`config.mk`:
```
export PLATFORM = asap7
export DESIGN_NAME = vid_scanout_flat
export DESIGN_NICKNAME = d
export VERILOG_FILES = /design/src/rtl/vid_scanout_if.sv /design/src/rtl/vid_scanout.sv /design/src/flat_wrapper.sv
export SDC_FILE = /design/constraint.sdc
export NUM_CORES = 1
export LEC_CHECK = 0
export ABC_AREA = 1
export CAP_MARGIN = 0
export CORE_MARGIN = 1
export CORE_UTILIZATION = 36
export CORNER = TC
export DETAILED_ROUTE_END_ITERATION = 12
export DONT_BUFFER_PORTS = 1
export PLACE_DENSITY = 0.59
export SYNTH_ARGS = -nofsm -noshare
export SYNTH_HDL_FRONTEND = slang
export SYNTH_SLANG_ARGS = --single-unit
```
`constraint.sdc`:
```
# times in ps, capacitances in fF
create_clock -name clk -period 430 [get_ports clk]
set_input_delay 21.5 -clock clk [delete_from_list [all_inputs] [get_ports clk]]
set_output_delay 21.5 -clock clk [all_outputs]
set_load 10 [all_outputs]
```
`src/rtl/vid_scanout_if.sv`:
```
// Line-memory read bus between the scanout engine (master) and the line buffer (slave).
// Read data is combinationally presented for the address issued on the previous clk.
interface vid_scanout_if;
  logic [19:0] vid_addr;
  logic        vid_ren;
  logic [23:0] vid_data_in;

  modport master (output vid_addr, output vid_ren, input vid_data_in);
  modport slave  (input vid_addr, input vid_ren, output vid_data_in);
endinterface

```
`src/rtl/vid_scanout.sv`:
```
// Panel scanout: raster counters on pix_en, line-memory read (stage 1), pixel/sync output (stage 2).
// Reports the last read address and a start-of-vblank pulse so the renderer can stay ahead.
module vid_scanout #(
  parameter int H_ACTIVE = 480,
  parameter int H_FP     = 8,
  parameter int H_SYNC   = 4,
  parameter int H_BP     = 43,
  parameter int V_ACTIVE = 320,
  parameter int V_FP     = 4,
  parameter int V_SYNC   = 4,
  parameter int V_BP     = 12
) (
  input  logic                 clk,
  input  logic                 reset,
  input  logic                 pix_en,
  vid_scanout_if.master        mem,
  output logic [19:0]          curr_vid_addr,
  output logic                 next_field,
  output logic                 hsync_n,
  output logic                 vsync_n,
  output logic                 de,
  output logic [23:0]          rgb
);

  localparam int H_TOTAL = H_ACTIVE + H_FP + H_SYNC + H_BP;
  localparam int V_TOTAL = V_ACTIVE + V_FP + V_SYNC + V_BP;

  localparam logic [9:0]  H_LAST = 10'(H_TOTAL - 1);
  localparam logic [9:0]  H_ACT  = 10'(H_ACTIVE);
  localparam logic [9:0]  HS_BEG = 10'(H_ACTIVE + H_FP);
  localparam logic [9:0]  HS_END = 10'(H_ACTIVE + H_FP + H_SYNC);
  localparam logic [10:0] V_LAST = 11'(V_TOTAL - 1);
  localparam logic [10:0] V_ACT  = 11'(V_ACTIVE);
  localparam logic [10:0] VS_BEG = 11'(V_ACTIVE + V_FP);
  localparam logic [10:0] VS_END = 11'(V_ACTIVE + V_FP + V_SYNC);

  logic [9:0]  h_r;
  logic [10:0] v_r;
  logic [19:0] vid_addr_r;
  logic        vid_ren_r;
  logic        s2_valid_r;
  logic        s2_act_r;
  logic        s2_hs_r;
  logic        s2_vs_r;

  logic        active_s;
  logic        hs_s;
  logic        vs_s;
  logic        field_s;
  logic [19:0] addr_s;

  assign mem.vid_addr = vid_addr_r;
  assign mem.vid_ren  = vid_ren_r;

  // Decode the current raster position; vsync depends on v only, so it is whole-line.
  always_comb begin
    active_s = (h_r < H_ACT) && (v_r < V_ACT);
    hs_s     = (h_r >= HS_BEG) && (h_r < HS_END);
    vs_s     = (v_r >= VS_BEG) && (v_r < VS_END);
    field_s  = (h_r == 10'd0) && (v_r == V_ACT);
    addr_s   = {v_r, h_r[8:0]};
  end

  // Raster counters, advanced only on pixel strobes.
  always_ff @(posedge clk) begin
    if (reset) begin
      h_r <= 10'd0;
      v_r <= 11'd0;
    end else if (pix_en) begin
      if (h_r == H_LAST) begin
        h_r <= 10'd0;
        v_r <= (v_r == V_LAST) ? 11'd0 : v_r + 11'd1;
      end else begin
        h_r <= h_r + 10'd1;
      end
    end else begin
      h_r <= h_r;
      v_r <= v_r;
    end
  end

  // Stage 1: issue the line-memory read and capture the flags for stage 2.
  always_ff @(posedge clk) begin
    if (reset) begin
      vid_ren_r     <= 1'b0;
      next_field    <= 1'b0;
      vid_addr_r    <= 20'd0;
      curr_vid_addr <= 20'd0;
      s2_valid_r    <= 1'b0;
      s2_act_r      <= 1'b0;
      s2_hs_r       <= 1'b0;
      s2_vs_r       <= 1'b0;
    end else begin
      vid_ren_r  <= pix_en & active_s;
      next_field <= pix_en & field_s;
      s2_valid_r <= pix_en;
      // Addresses hold through blanking so curr_vid_addr keeps the last pixel read.
      if (pix_en && active_s) begin
        vid_addr_r    <= addr_s;
        curr_vid_addr <= addr_s;
      end
      if (pix_en) begin
        s2_act_r <= active_s;
        s2_hs_r  <= hs_s;
        s2_vs_r  <= vs_s;
      end
    end
  end

  // Stage 2: present pixel data and syncs one clk after the read, hold between strobes.
  always_ff @(posedge clk) begin
    if (reset) begin
      de      <= 1'b0;
      rgb     <= 24'd0;
      hsync_n <= 1'b1;
      vsync_n <= 1'b1;
    end else if (s2_valid_r) begin
      de      <= s2_act_r;
      rgb     <= s2_act_r ? mem.vid_data_in : 24'd0;
      hsync_n <= ~s2_hs_r;
      vsync_n <= ~s2_vs_r;
    end
  end

endmodule

```
`src/flat_wrapper.sv`:
```
// flat-port wrapper written by rule: the top's interface ports become plain ports
module vid_scanout_flat 
#(
  parameter int H_ACTIVE = 480,
  parameter int H_FP     = 8,
  parameter int H_SYNC   = 4,
  parameter int H_BP     = 43,
  parameter int V_ACTIVE = 320,
  parameter int V_FP     = 4,
  parameter int V_SYNC   = 4,
  parameter int V_BP     = 12
)
  (clk, reset, pix_en, curr_vid_addr, next_field, hsync_n, vsync_n, de, rgb, mem_vid_addr, mem_vid_ren, mem_vid_data_in);
  vid_scanout_if mem_i ();
  input  logic clk;
  input  logic reset;
  input  logic pix_en;
  output logic [19:0] curr_vid_addr;
  output logic next_field;
  output logic hsync_n;
  output logic vsync_n;
  output logic de;
  output logic [23:0] rgb;
  output wire logic [$bits(mem_i.vid_addr)-1:0] mem_vid_addr;
  output wire logic [$bits(mem_i.vid_ren)-1:0] mem_vid_ren;
  input wire logic [$bits(mem_i.vid_data_in)-1:0] mem_vid_data_in;
  assign mem_vid_addr = mem_i.vid_addr;
  assign mem_vid_ren = mem_i.vid_ren;
  assign mem_i.vid_data_in = mem_vid_data_in;
  vid_scanout #(.H_ACTIVE(H_ACTIVE), .H_FP(H_FP), .H_SYNC(H_SYNC), .H_BP(H_BP), .V_ACTIVE(V_ACTIVE), .V_FP(V_FP), .V_SYNC(V_SYNC), .V_BP(V_BP)) u_core (.clk(clk), .reset(reset), .pix_en(pix_en), .mem(mem_i), .curr_vid_addr(curr_vid_addr), .next_field(next_field), .hsync_n(hsync_n), .vsync_n(vsync_n), .de(de), .rgb(rgb));
endmodule
```
==> run summary, run 1 <==
status -> completed
nets@finish -> 470
via count -> 3230
Hold/Removal Path Class -> primary input to register
DR WL/cell -> 1.67 um
Pwr per Cell Area -> 7830 nW/um2
Routability Congestion -> 0.536
min Tclk post-route -> 314 ps
synthesis-to-finish area growth -> 11.7%
asr flop ratio synth -> 0%
Syn Nets -> 439
worst path cell trace -> INVx1 -> NAND3x1 -> NOR3x1 -> INVx1 -> AO21x1 -> AOI21x1 -> BUFx2
die area -> 197 um2
post-synth top area share -> 41.5%
worst r2r src -> u_core.h_r[4]$_SDFFE_PP0P_
GRT Util Overall -> 5.87%
cell mode on critical path -> INVx1
unrepaired setup endpoints after global routing -> false
Post-synth top cells -> DFFHQNx1 (74), INVx1 (74), AND2x2 (45), BUFx2 (31), AO22x1 (24)
initial DRC count -> 51
Max VDD drop -> 1.99 mV
via count of the first global-routing pass -> 3120
Reg clk slew, reported paths -> 24 ps
Syn Area/Cell -> 0.126 um2
crit path capture -> u_core.v_r[5]$_SDFFE_PP0P_
clk sinks -> 74
fraction of the mapped netlist area in adder cells -> 0%
Setup-failing EPs final -> 0
crit path DAT -> 368 ps
ANT cells -> 0
row count -> 44
R2R Setup Slk -> 116 ps
H-tree depth -> 3
share of layout cells above drive strength 1 -> 35.7%
first-pass GRT wire length -> 1440 um
final hold vios -> 0
CTS buffer count -> 9
period utilization -> 73.1%
Die Wd -> 14.0 um
crit path capture type -> register
TritonCTS clock tree -> done
fmax -> 3.18 GHz
Final Total Pwr -> 0.455 mW
top_reg_cell synth -> DFFHQNx1
Synth Warn # -> 1
core area -> 142 um2
Reg2Reg Capture Point -> u_core.v_r[5]$_SDFFE_PP0P_
vias per cell -> 6.03
post_cts resized -> 0
largest family of logic cells by synthesized area -> simple AND/OR/NAND/NOR gates
M3 wire len -> 422 um
# DRC -> 0
Worst Reg2Reg Path Length in Cells -> 7
Netlist cell types -> 26
I/O pin total -> 96
clk buf depth -> 2
Leak -> 50.2 nW
Final Max Tran Viols -> 0
layout filler cell count -> 689
Slowest cell on crit path -> DFFHQNx1
max cap viols -> 0
M4 wire length -> 104 um
M2 WL -> 339 um
flops & latches, synth -> 74
post-synthesis compound-gate area fraction -> 17.0%
Clock Skews -> 4.23 ps
total global routing overflow -> 0
largest net degree at the start of global routing -> 55
Crit path largest cell delay -> 69 ps
relative slew slack -> 25.7%
Worst Tran Pin Value -> 238 ps
Detail Placement HPWL -> 615 um
Root Buffer -> BUFx4
CP startpoint kind -> register
count of buffers from port buffering -> 0
sequential area share after synthesis -> 41.5%
Total Wirelength -> 896 um
die extent in y -> 14.0 um
Critical Path Start -> u_core.h_r[4]$_SDFFE_PP0P_
clock latency at the later pin of the worst-skew pair -> 65 ps
area leader, netlist -> DFFHQNx1
top cells by area, synth -> DFFHQNx1 (41%), AND2x2 (7.6%), INVx1 (6.2%)
starting density of the core -> 36.5%
post-route ant nets -> 0
critical path peak fanout -> 12
Crit Path Class -> register to register
Netlist Area Pre-Place -> 52.0 um2
setup_tns -> 0 ps
1st-pass router iterations -> 4
Syn Inst Count -> 412
post-synthesis simple-gate area fraction -> 28.7%
xor/xnor cell area share of the yosys netlist -> 0%
Worst EP required -> 483 ps
## kinds of logic after synthesis
logic type | after synthesis
flip-flops | 74
AO/OA/AOI/OAI | 78
AND/OR/NAND/NOR | 143
buffers and inverters | 117
## power by group
group          internal [mW]  total (mW)  switching, mW
registers              0.209       0.212        0.00296
clock network          0.105       0.177         0.0723
logic                 0.0189      0.0661         0.0471
total                  0.332       0.455          0.122
## final cells by class
class                   instances  area [um2]  area share (%)
well taps                      88        2.57            4.42
repair buffers                 58        4.29            7.38
inverters                      79        3.56            6.12
flip-flops and latches         74        21.6            37.1
multi-input cells             221        23.7            40.9
clock buffers                  15        2.30            3.96
clock inverters                 1      0.0729           0.125
## worst max-delay path: cells and delay by family, from the launching register on
family | cells | cell delay [ps]
AOI/OAI and AO/OA | 2 | 46
buffers and inverters | 3 | 104
DFF | 1 | 69
and+or+nand+nor | 2 | 81
## per-layer routing
metal  up-vias  track usage [%]  part of all wire [%]
M5           0             1.85                   3.3
M7           -                0                     0
M1        1330                -                     -
M6           0                0                     0
M4          66             3.58                    12
M3         178             11.6                    47
M2        1656             11.7                    38
## stage by stage
stage	instances	instance area (um2)	hold WS (ps)	setup slack [ps]	util, %
after floorplan	412	52.0	36.3	174	-
after global placement	466	51.8	19.5	119	36.4
after detailed placement	466	51.8	19.7	112	36.4
after CTS	536	58.1	6.09	111	40.8
after global routing	536	58.1	2.90	98.9	40.8
final	536	58.1	8.91	116	40.8
## repair_timing
item                                   in CTS  in global routing
endpoints found under the hold margin      46                  0
hold buffers                               54                  0
setup buffers                               0                  0
## sequential cells by signal, indices dropped and copies added (netlist names)
register / count
u_core.de: 1
u_core.h_r: 10
u_core.hsync_n: 1
u_core.mem.vid_addr: 20
u_core.mem.vid_ren: 1
u_core.next_field: 1
u_core.rgb: 24
u_core.s2_act_r: 1
u_core.s2_hs_r: 1
u_core.s2_valid_r: 1
u_core.s2_vs_r: 1
u_core.v_r: 11
u_core.vsync_n: 1
## placed cells by master, fill, tap and decap left out, types with 4 or more instances in the layout
master,synthesis,final
DFFHQNx1,74,74
INVx1,74,73
BUFx2,31,55
AND2x2,45,45
AO22x1,24,24
NOR2x1,22,22
OAI21x1,21,21
AND3x1,17,17
NOR2x2,16,16
NAND2x1,16,16
AO21x1,16,16
OA21x2,11,11
BUFx4,0,9
NAND3x1,6,6
AOI21x1,6,6
INVx2,4,5
NOR3x1,5,5
NAND2x2,4,4
OR3x1,4,4
BUFx3,2,4
## worst min path at each step
stage	from	endpoint	slack, ps	cells after the start
after floorplan	pix_en	u_core.s2_vs_r$_SDFFE_PP0P_	36	2
after global placement	reset	u_core.v_r[5]$_SDFFE_PP0P_	20	1
after detailed placement	reset	u_core.v_r[5]$_SDFFE_PP0P_	20	1
after CTS	mem_vid_data_in[0]	u_core.rgb[0]$_SDFFE_PP0P_	6	4
after global routing	mem_vid_data_in[22]	u_core.rgb[22]$_SDFFE_PP0P_	3	4
final	mem_vid_data_in[18]	u_core.rgb[18]$_SDFFE_PP0P_	9	4
Power figures use the tool's default switching activity.
==> run 2: changes to the inputs <==
--- a/config.mk
+++ b/config.mk
@@ -12,7 +12,7 @@
 export CORNER = TC
 export DETAILED_ROUTE_END_ITERATION = 12
 export DONT_BUFFER_PORTS = 1
-export PLACE_DENSITY = 0.59
+export PLACE_DENSITY = 0.6
 export SYNTH_ARGS = -nofsm -noshare
 export SYNTH_HDL_FRONTEND = slang
 export SYNTH_SLANG_ARGS = --single-unit
==> constraint.sdc (replaced) <==
# times in ps, capacitances in fF
create_clock -name clk -period 270 [get_ports clk]
set_input_delay 13.5 -clock clk [delete_from_list [all_inputs] [get_ports clk]]
set_output_delay 13.5 -clock clk [all_outputs]
set_load 10 [all_outputs]
==> run summary, run 2 (synthesis results as in run 1) <==
1st-pass router iterations -> 4 (unchanged)
number of cells on the critical path -> 8 (+1)
Setup-failing EPs final -> 0 (unchanged)
Max VDD drop -> 2.66 mV (+34%)
row count -> 44 (unchanged)
M4 wire length -> 71 um (-32%)
worst r2r src -> u_core.h_r[0]$_SDFFE_PP0P_
min Tclk post-route -> 258 ps (-56.4 ps)
via count -> 3597 (+11%)
Root Buffer -> BUFx4
crit path DAT -> 311 ps (-57 ps)
Reg2Reg Capture Point -> u_core.v_r[5]$_SDFFE_PP0P_
fmax -> 3.87 GHz (+22%)
Hold/Removal Path Class -> primary input to register
starting density of the core -> 36.5% (unchanged)
M2 WL -> 375 um (+11%)
first-pass GRT wire length -> 1610 um (+11%)
Clock Skews -> 3.91 ps (-0.318 ps)
Die Wd -> 14.0 um (unchanged)
layout filler cell count -> 737 (+7.0%)
Routability Congestion -> 0.534 (-0.35%)
final core utilization -> 45.6% (+4.8 points)
Crit Path Class -> register to register
unrepaired setup endpoints after global routing -> false
nets@finish -> 552 (+17%)
largest net degree at the start of global routing -> 29 (-47%)
TritonCTS clock tree -> done
WHS Endpoint -> u_core.s2_hs_r$_SDFFE_PP0P_
clk sinks -> 74 (unchanged)
vias per cell -> 5.82 (-3.4%)
most common cell after layout, fill and taps aside -> BUFx2
Total Wirelength -> 973 um (+8.6%)
most frequent cells in the layout -> BUFx2 (79), DFFHQNx1 (74), INVx1 (72)
worst path cell trace -> AND2x2 -> NAND2x1 -> NOR3x1 -> BUFx6f -> INVx2 -> AO21x1 -> AOI21x1 -> BUFx2
Final Max Tran Viols -> 0 (unchanged)
Detail Placement HPWL -> 667 um (+8.5%)
via count of the first global-routing pass -> 3621 (+16%)
period utilization -> 95.6% (+22 points)
area of the multi-input gates -> 23.9 um2 (+0.49%)
# DRC -> 0 (unchanged)
Buf+Inv Stages, Crit Path -> 3 (unchanged)
max cap viols -> 0 (unchanged)
clk buf depth -> 2 (unchanged)
DR WL/cell -> 1.57 um (-5.8%)
relative slew slack -> 55.5% (+30 points)
die extent in y -> 14.0 um (unchanged)
Min-Delay Startpoint -> pix_en
DP Area -> 56.7 um2 (+9.5%)
FF+latch area -> 21.6 um2 (unchanged)
Slowest cell on crit path -> DFFHQNx1
clock share of power -> 36.0% (-3.0 points)
crit path capture type -> register
Worst Tran Pin Value -> 142 ps (-95.5 ps)
critical path peak fanout -> 11 (-1)
synthesis-to-finish area growth -> 24.9%
setup_tns -> 0 ps (unchanged)
die area -> 197 um2 (unchanged)
I/O pin total -> 96 (unchanged)
Reg clk slew, reported paths -> 25 ps (about the same)
Final Total Pwr -> 0.714 mW (+57%)
Largest Register -> u_core.rgb
H-tree depth -> 3 (unchanged)
post-route ant nets -> 0 (unchanged)
Worst Reg2Reg Path Length in Cells -> 8 (+1)
Crit path largest cell delay -> 70 ps (about the same)
Leak -> 63.3 nW (+26%)
combinational power share -> 16.9% (+2.4 points)
max reg flops -> 24 (unchanged)
Net Sw Frac -> 28.8% (+1.9 points)
final hold vios -> 0 (unchanged)
total global routing overflow -> 0 (unchanged)
critical path's top delay family -> flip-flops
Cell Int Power -> 0.508 mW (+53%)
M3 wire len -> 481 um (+14%)
Sw Pwr -> 0.206 mW (+68%)
clock latency at the later pin of the worst-skew pair -> 64 ps (about the same)
Design Area, Final -> 65.0 um2 (+12%)
top routing layer in use -> M5
Worst EP required -> 323 ps (-161 ps)
Worst Hold Path Cells -> 4 (unchanged)
GRT Util Overall -> 6.32% (+0.45 points)
CP startpoint kind -> register
count of buffers from port buffering -> 0 (unchanged)
share of layout cells above drive strength 1 -> 46.0% (+10 points)
core area -> 142 um2 (unchanged)
CTS buffer count -> 9 (unchanged)
ANT cells -> 0 (unchanged)
Sequential Power Share -> 47.1% (+0.6 points)
status -> completed
initial DRC count -> 62 (+22%)
Pwr per Cell Area -> 11000 nW/um2 (+40%)
R2R Setup Slk -> 12 ps (-104 ps)
run 2: cell count changes in the layout (fill, tap and decap cells not counted), moves of 2 or more:
cell and delta:
BUFx10 +2, BUFx4f -2, BUFx6f +2, INVx3 +2, BUFx3 +54, BUFx2 +24
run 2: repair_timing:
action / 4_1_cts / 5_1_grt
setup buffers: 0 / 3
endpoints found under the hold margin: 54 / 3
endpoints found under the setup margin: 0 / 6
hold buffers: 76 / 3
gates resized for setup: 0 / 4
run 2: worst register-to-register path: stages, from the launching register on:
cell	delay (ps)
DFFHQNx1	70
AND2x2	30
NAND2x1	13
NOR3x1	26
BUFx6f	30
INVx2	18
AO21x1	26
AOI21x1	12
BUFx2	22
run 2: worst max path at each step:
stage	startpoint	to	slack (ps)
global placement	u_core.h_r[6]$_SDFFE_PP0P_	u_core.v_r[7]$_SDFFE_PP0P_	13
detailed placement	u_core.v_r[8]$_SDFFE_PP0P_	u_core.mem.vid_addr[2]$_SDFFE_PP0P_	11
finish	u_core.h_r[0]$_SDFFE_PP0P_	u_core.v_r[5]$_SDFFE_PP0P_	12
CTS	u_core.h_r[6]$_SDFFE_PP0P_	u_core.v_r[5]$_SDFFE_PP0P_	3
floorplan	u_core.v_r[7]$_SDFFE_PP0P_	u_core.mem.vid_addr[16]$_SDFFE_PP0P_	14
global route	u_core.v_r[8]$_SDFFE_PP0P_	u_core.mem.vid_addr[17]$_SDFFE_PP0P_	4
run 2: power by group through the flow:
stage	logic [mW]	registers [mW]	clock network, mW
detailed placement	0.104	0.350	0
finish	0.121	0.337	0.257
floorplan	0.0977	0.349	0
global placement	0.103	0.350	0
CTS	0.119	0.337	0.261
global route	0.125	0.337	0.271
run 2: through the flow:
step / instances / hold WS [ps] / setup slack [ps]
2_1_floorplan: 412 / 28.3 / 14.4
3_3_place_gp: 520 / 12.2 / 13.3
3_5_place_dp: 520 / 12.3 / 10.9
4_1_cts: 612 / 0.0632 / 2.67
5_1_grt: 618 / 3.33 / 3.64
6_report: 618 / 6.34 / 11.9
run 2: layout make-up:
type                       instances  share of cell area [%]
clock buffer                      12                    2.71
clock inverter                     4                   0.516
inverter                          79                    5.50
multi-input combinational        221                    36.7
sequential                        74                    33.2
tap                               88                    3.95
timing repair buffer             140                    17.4
run 2: per-layer routing:
layer | vias up | track usage, %
M3 | 162 | 12.6
M1 | 1494 | -
M4 | 82 | 2.32
M6 | 0 | 0
M2 | 1859 | 13.6
M7 | - | 0
M5 | 0 | 2.38
==> run 3: changes to the inputs <==
--- a/config.mk
+++ b/config.mk
@@ -12,7 +12,8 @@
 export CORNER = TC
 export DETAILED_ROUTE_END_ITERATION = 12
 export DONT_BUFFER_PORTS = 1
-export PLACE_DENSITY = 0.6
+export PLACE_DENSITY = 0.59
+export RECOVER_POWER = 25
 export SYNTH_ARGS = -nofsm -noshare
 export SYNTH_HDL_FRONTEND = slang
 export SYNTH_SLANG_ARGS = --single-unit
==> constraint.sdc (replaced) <==
# times in ps, capacitances in fF
create_clock -name clk -period 280 [get_ports clk]
set_input_delay 14 -clock clk [delete_from_list [all_inputs] [get_ports clk]]
set_output_delay 14 -clock clk [all_outputs]
set_load 10 [all_outputs]
==> run summary, run 3 (synthesis results as in run 1) <==
status -> completed
I/O pin total -> 96 (unchanged)
starting density of the core -> 36.5% (unchanged)
crit path DAT -> 318 ps (+8 ps)
min Tclk post-route -> 267 ps (+8.64 ps)
Detail Placement HPWL -> 682 um (+2.2%)
number of cells on the critical path -> 9 (+1)
Final Max Tran Viols -> 0 (unchanged)
critical path peak fanout -> 14 (+3)
# DRC -> 0 (unchanged)
clk buf depth -> 2 (unchanged)
Largest Register -> u_core.rgb
clk sinks -> 74 (unchanged)
core area -> 142 um2 (unchanged)
final hold vios -> 0 (unchanged)
row count -> 44 (unchanged)
Final Total Pwr -> 0.682 mW (-4.5%)
max cap viols -> 0 (unchanged)
cell mode on critical path -> NAND2x2
fmax -> 3.75 GHz (-3.2%)
Worst Reg2Reg Path Length in Cells -> 9 (+1)
Total Wirelength -> 984 um (+1.1%)
Routability Congestion -> 0.556 (+4.1%)
first-pass GRT wire length -> 1620 um (+0.93%)
count of buffers from port buffering -> 0 (unchanged)
max reg flops -> 24 (unchanged)
Crit path largest cell delay -> 65 ps (-5 ps)
Crit Path Class -> register to register
die extent in y -> 14.0 um (unchanged)
die area -> 197 um2 (unchanged)
share of layout cells above drive strength 1 -> 44.5% (-1.6 points)
initial DRC count -> 76 (+23%)
Worst EP required -> 331 ps (+9 ps)
Hold/Removal Path Class -> primary input to register
post-route ant nets -> 0 (unchanged)
Critical Path Start -> u_core.v_r[7]$_SDFFE_PP0P_
Reg clk slew, reported paths -> 26 ps (about the same)
GRT Util Overall -> 6.45% (+0.13 points)
nets@finish -> 539 (-2.4%)
Setup-failing EPs final -> 0 (unchanged)
1st-pass router iterations -> 3 (-1)
largest net degree at the start of global routing -> 30 (+3.4%)
CTS buffer count -> 9 (unchanged)
via count of the first global-routing pass -> 3456 (-4.6%)
CP startpoint kind -> register
final core utilization -> 44.7% (-0.98 points)
Leak -> 59.9 nW (-5.3%)
clock latency at the later pin of the worst-skew pair -> 64 ps (about the same)
period utilization -> 95.3% (-0.33 points)
total global routing overflow -> 0 (unchanged)
Buf+Inv Stages, Crit Path -> 3 (unchanged)
via count -> 3469 (-3.6%)
synthesis-to-finish area growth -> 22.3%
Root Buffer -> BUFx4
ANT cells -> 0 (unchanged)
Die Wd -> 14.0 um (unchanged)
DR WL/cell -> 1.63 um (+3.3%)
Fin Hold WS -> 4.78 ps (-1.56 ps)
worst r2r src -> u_core.v_r[7]$_SDFFE_PP0P_
critical path's top delay family -> simple AND/OR/NAND/NOR gates
Max VDD drop -> 3.28 mV (+23%)
Min-Delay Startpoint -> reset
vias per cell -> 5.73 (-1.5%)
most common cell after layout, fill and taps aside -> BUFx2
relative slew slack -> 59.5% (+3.9 points)
crit path capture type -> register
worst path cell trace -> INVx2 -> NAND2x2 -> AND3x1 -> NAND2x2 -> INVx2 -> NAND2x2 -> BUFx6f -> AND2x2 -> NOR2x2
most frequent cells in the layout -> BUFx2 (91), DFFHQNx1 (74), INVx1 (73)
Worst Hold Path Cells -> 3 (-1)
TritonCTS clock tree -> done
unrepaired setup endpoints after global routing -> false
Slowest cell on crit path -> DFFHQNx1
Worst Tran Pin Value -> 130 ps (-12.6 ps)
H-tree depth -> 3 (unchanged)
setup_tns -> 0 ps (unchanged)
Pwr per Cell Area -> 10700 nW/um2 (-2.4%)
Clock Skews -> 4.29 ps (+0.386 ps)
run 3: cell count changes in the layout (fill, tap and decap cells not counted), moves of 2 or more:
cell    change
BUFx2      +12
BUFx10      -2
BUFx3      -25
INVx5       +2
INVx3       -2
run 3: metal layers:
layer / track usage, % / vias to the layer above / routed length [um]
M7: 0 / - / 0
M6: 0 / 0 / 0
M5: 2.19 / 0 / 36
M4: 2.42 / 60 / 75
M3: 13.2 / 140 / 478
M2: 13.5 / 1802 / 393
M1: - / 1467 / -
run 3: worst register-to-register path: cells and delay by family (launching register included):
kind	cells	stage delay, ps
AND/OR/NAND/NOR	6	127
buffers and inverters	3	62
flip-flops	1	65
run 3: final timing paths:
| check | end | slack (ps) |
|---|---|---|
| max reg2reg | u_core.mem.vid_addr[4]$_SDFFE_PP0P_ | 13 |
| min reg2reg | u_core.s2_hs_r$_SDFFE_PP0P_ | 66 |
| min | u_core.v_r[5]$_SDFFE_PP0P_ | 5 |
| max | u_core.mem.vid_addr[4]$_SDFFE_PP0P_ | 13 |
run 3: layout make-up:
cell class | count | area (um2)
clock buffer | 11 | 1.56
clock inverter | 5 | 0.510
fill | 712 | 78.8
inverter | 79 | 3.56
multi-input combinational | 221 | 23.9
sequential | 74 | 21.6
tap | 88 | 2.57
timing repair buffer | 127 | 9.96
run 3: where the power goes:
group	switching, mW	internal [mW]	leakage, nW
registers	0.00374	0.320	16.4
logic	0.0761	0.0374	40.8
clock network	0.125	0.119	2.74
run 3: through the flow:
stage	cell area, um2	worst slack, ps	instances
detailed placement	55.9	13.8	511
CTS	63.7	12.5	605
global route	63.6	2.94	605
floorplan	52.0	24.4	412
global placement	55.9	12.6	511
finish	63.6	13.3	605
run 3: what timing repair did:
action	CTS	global route
setup buffers	0	0
hold buffers	78	0
hold endpoints to repair	53	0
setup endpoints to repair	0	1
resized for setup	0	1
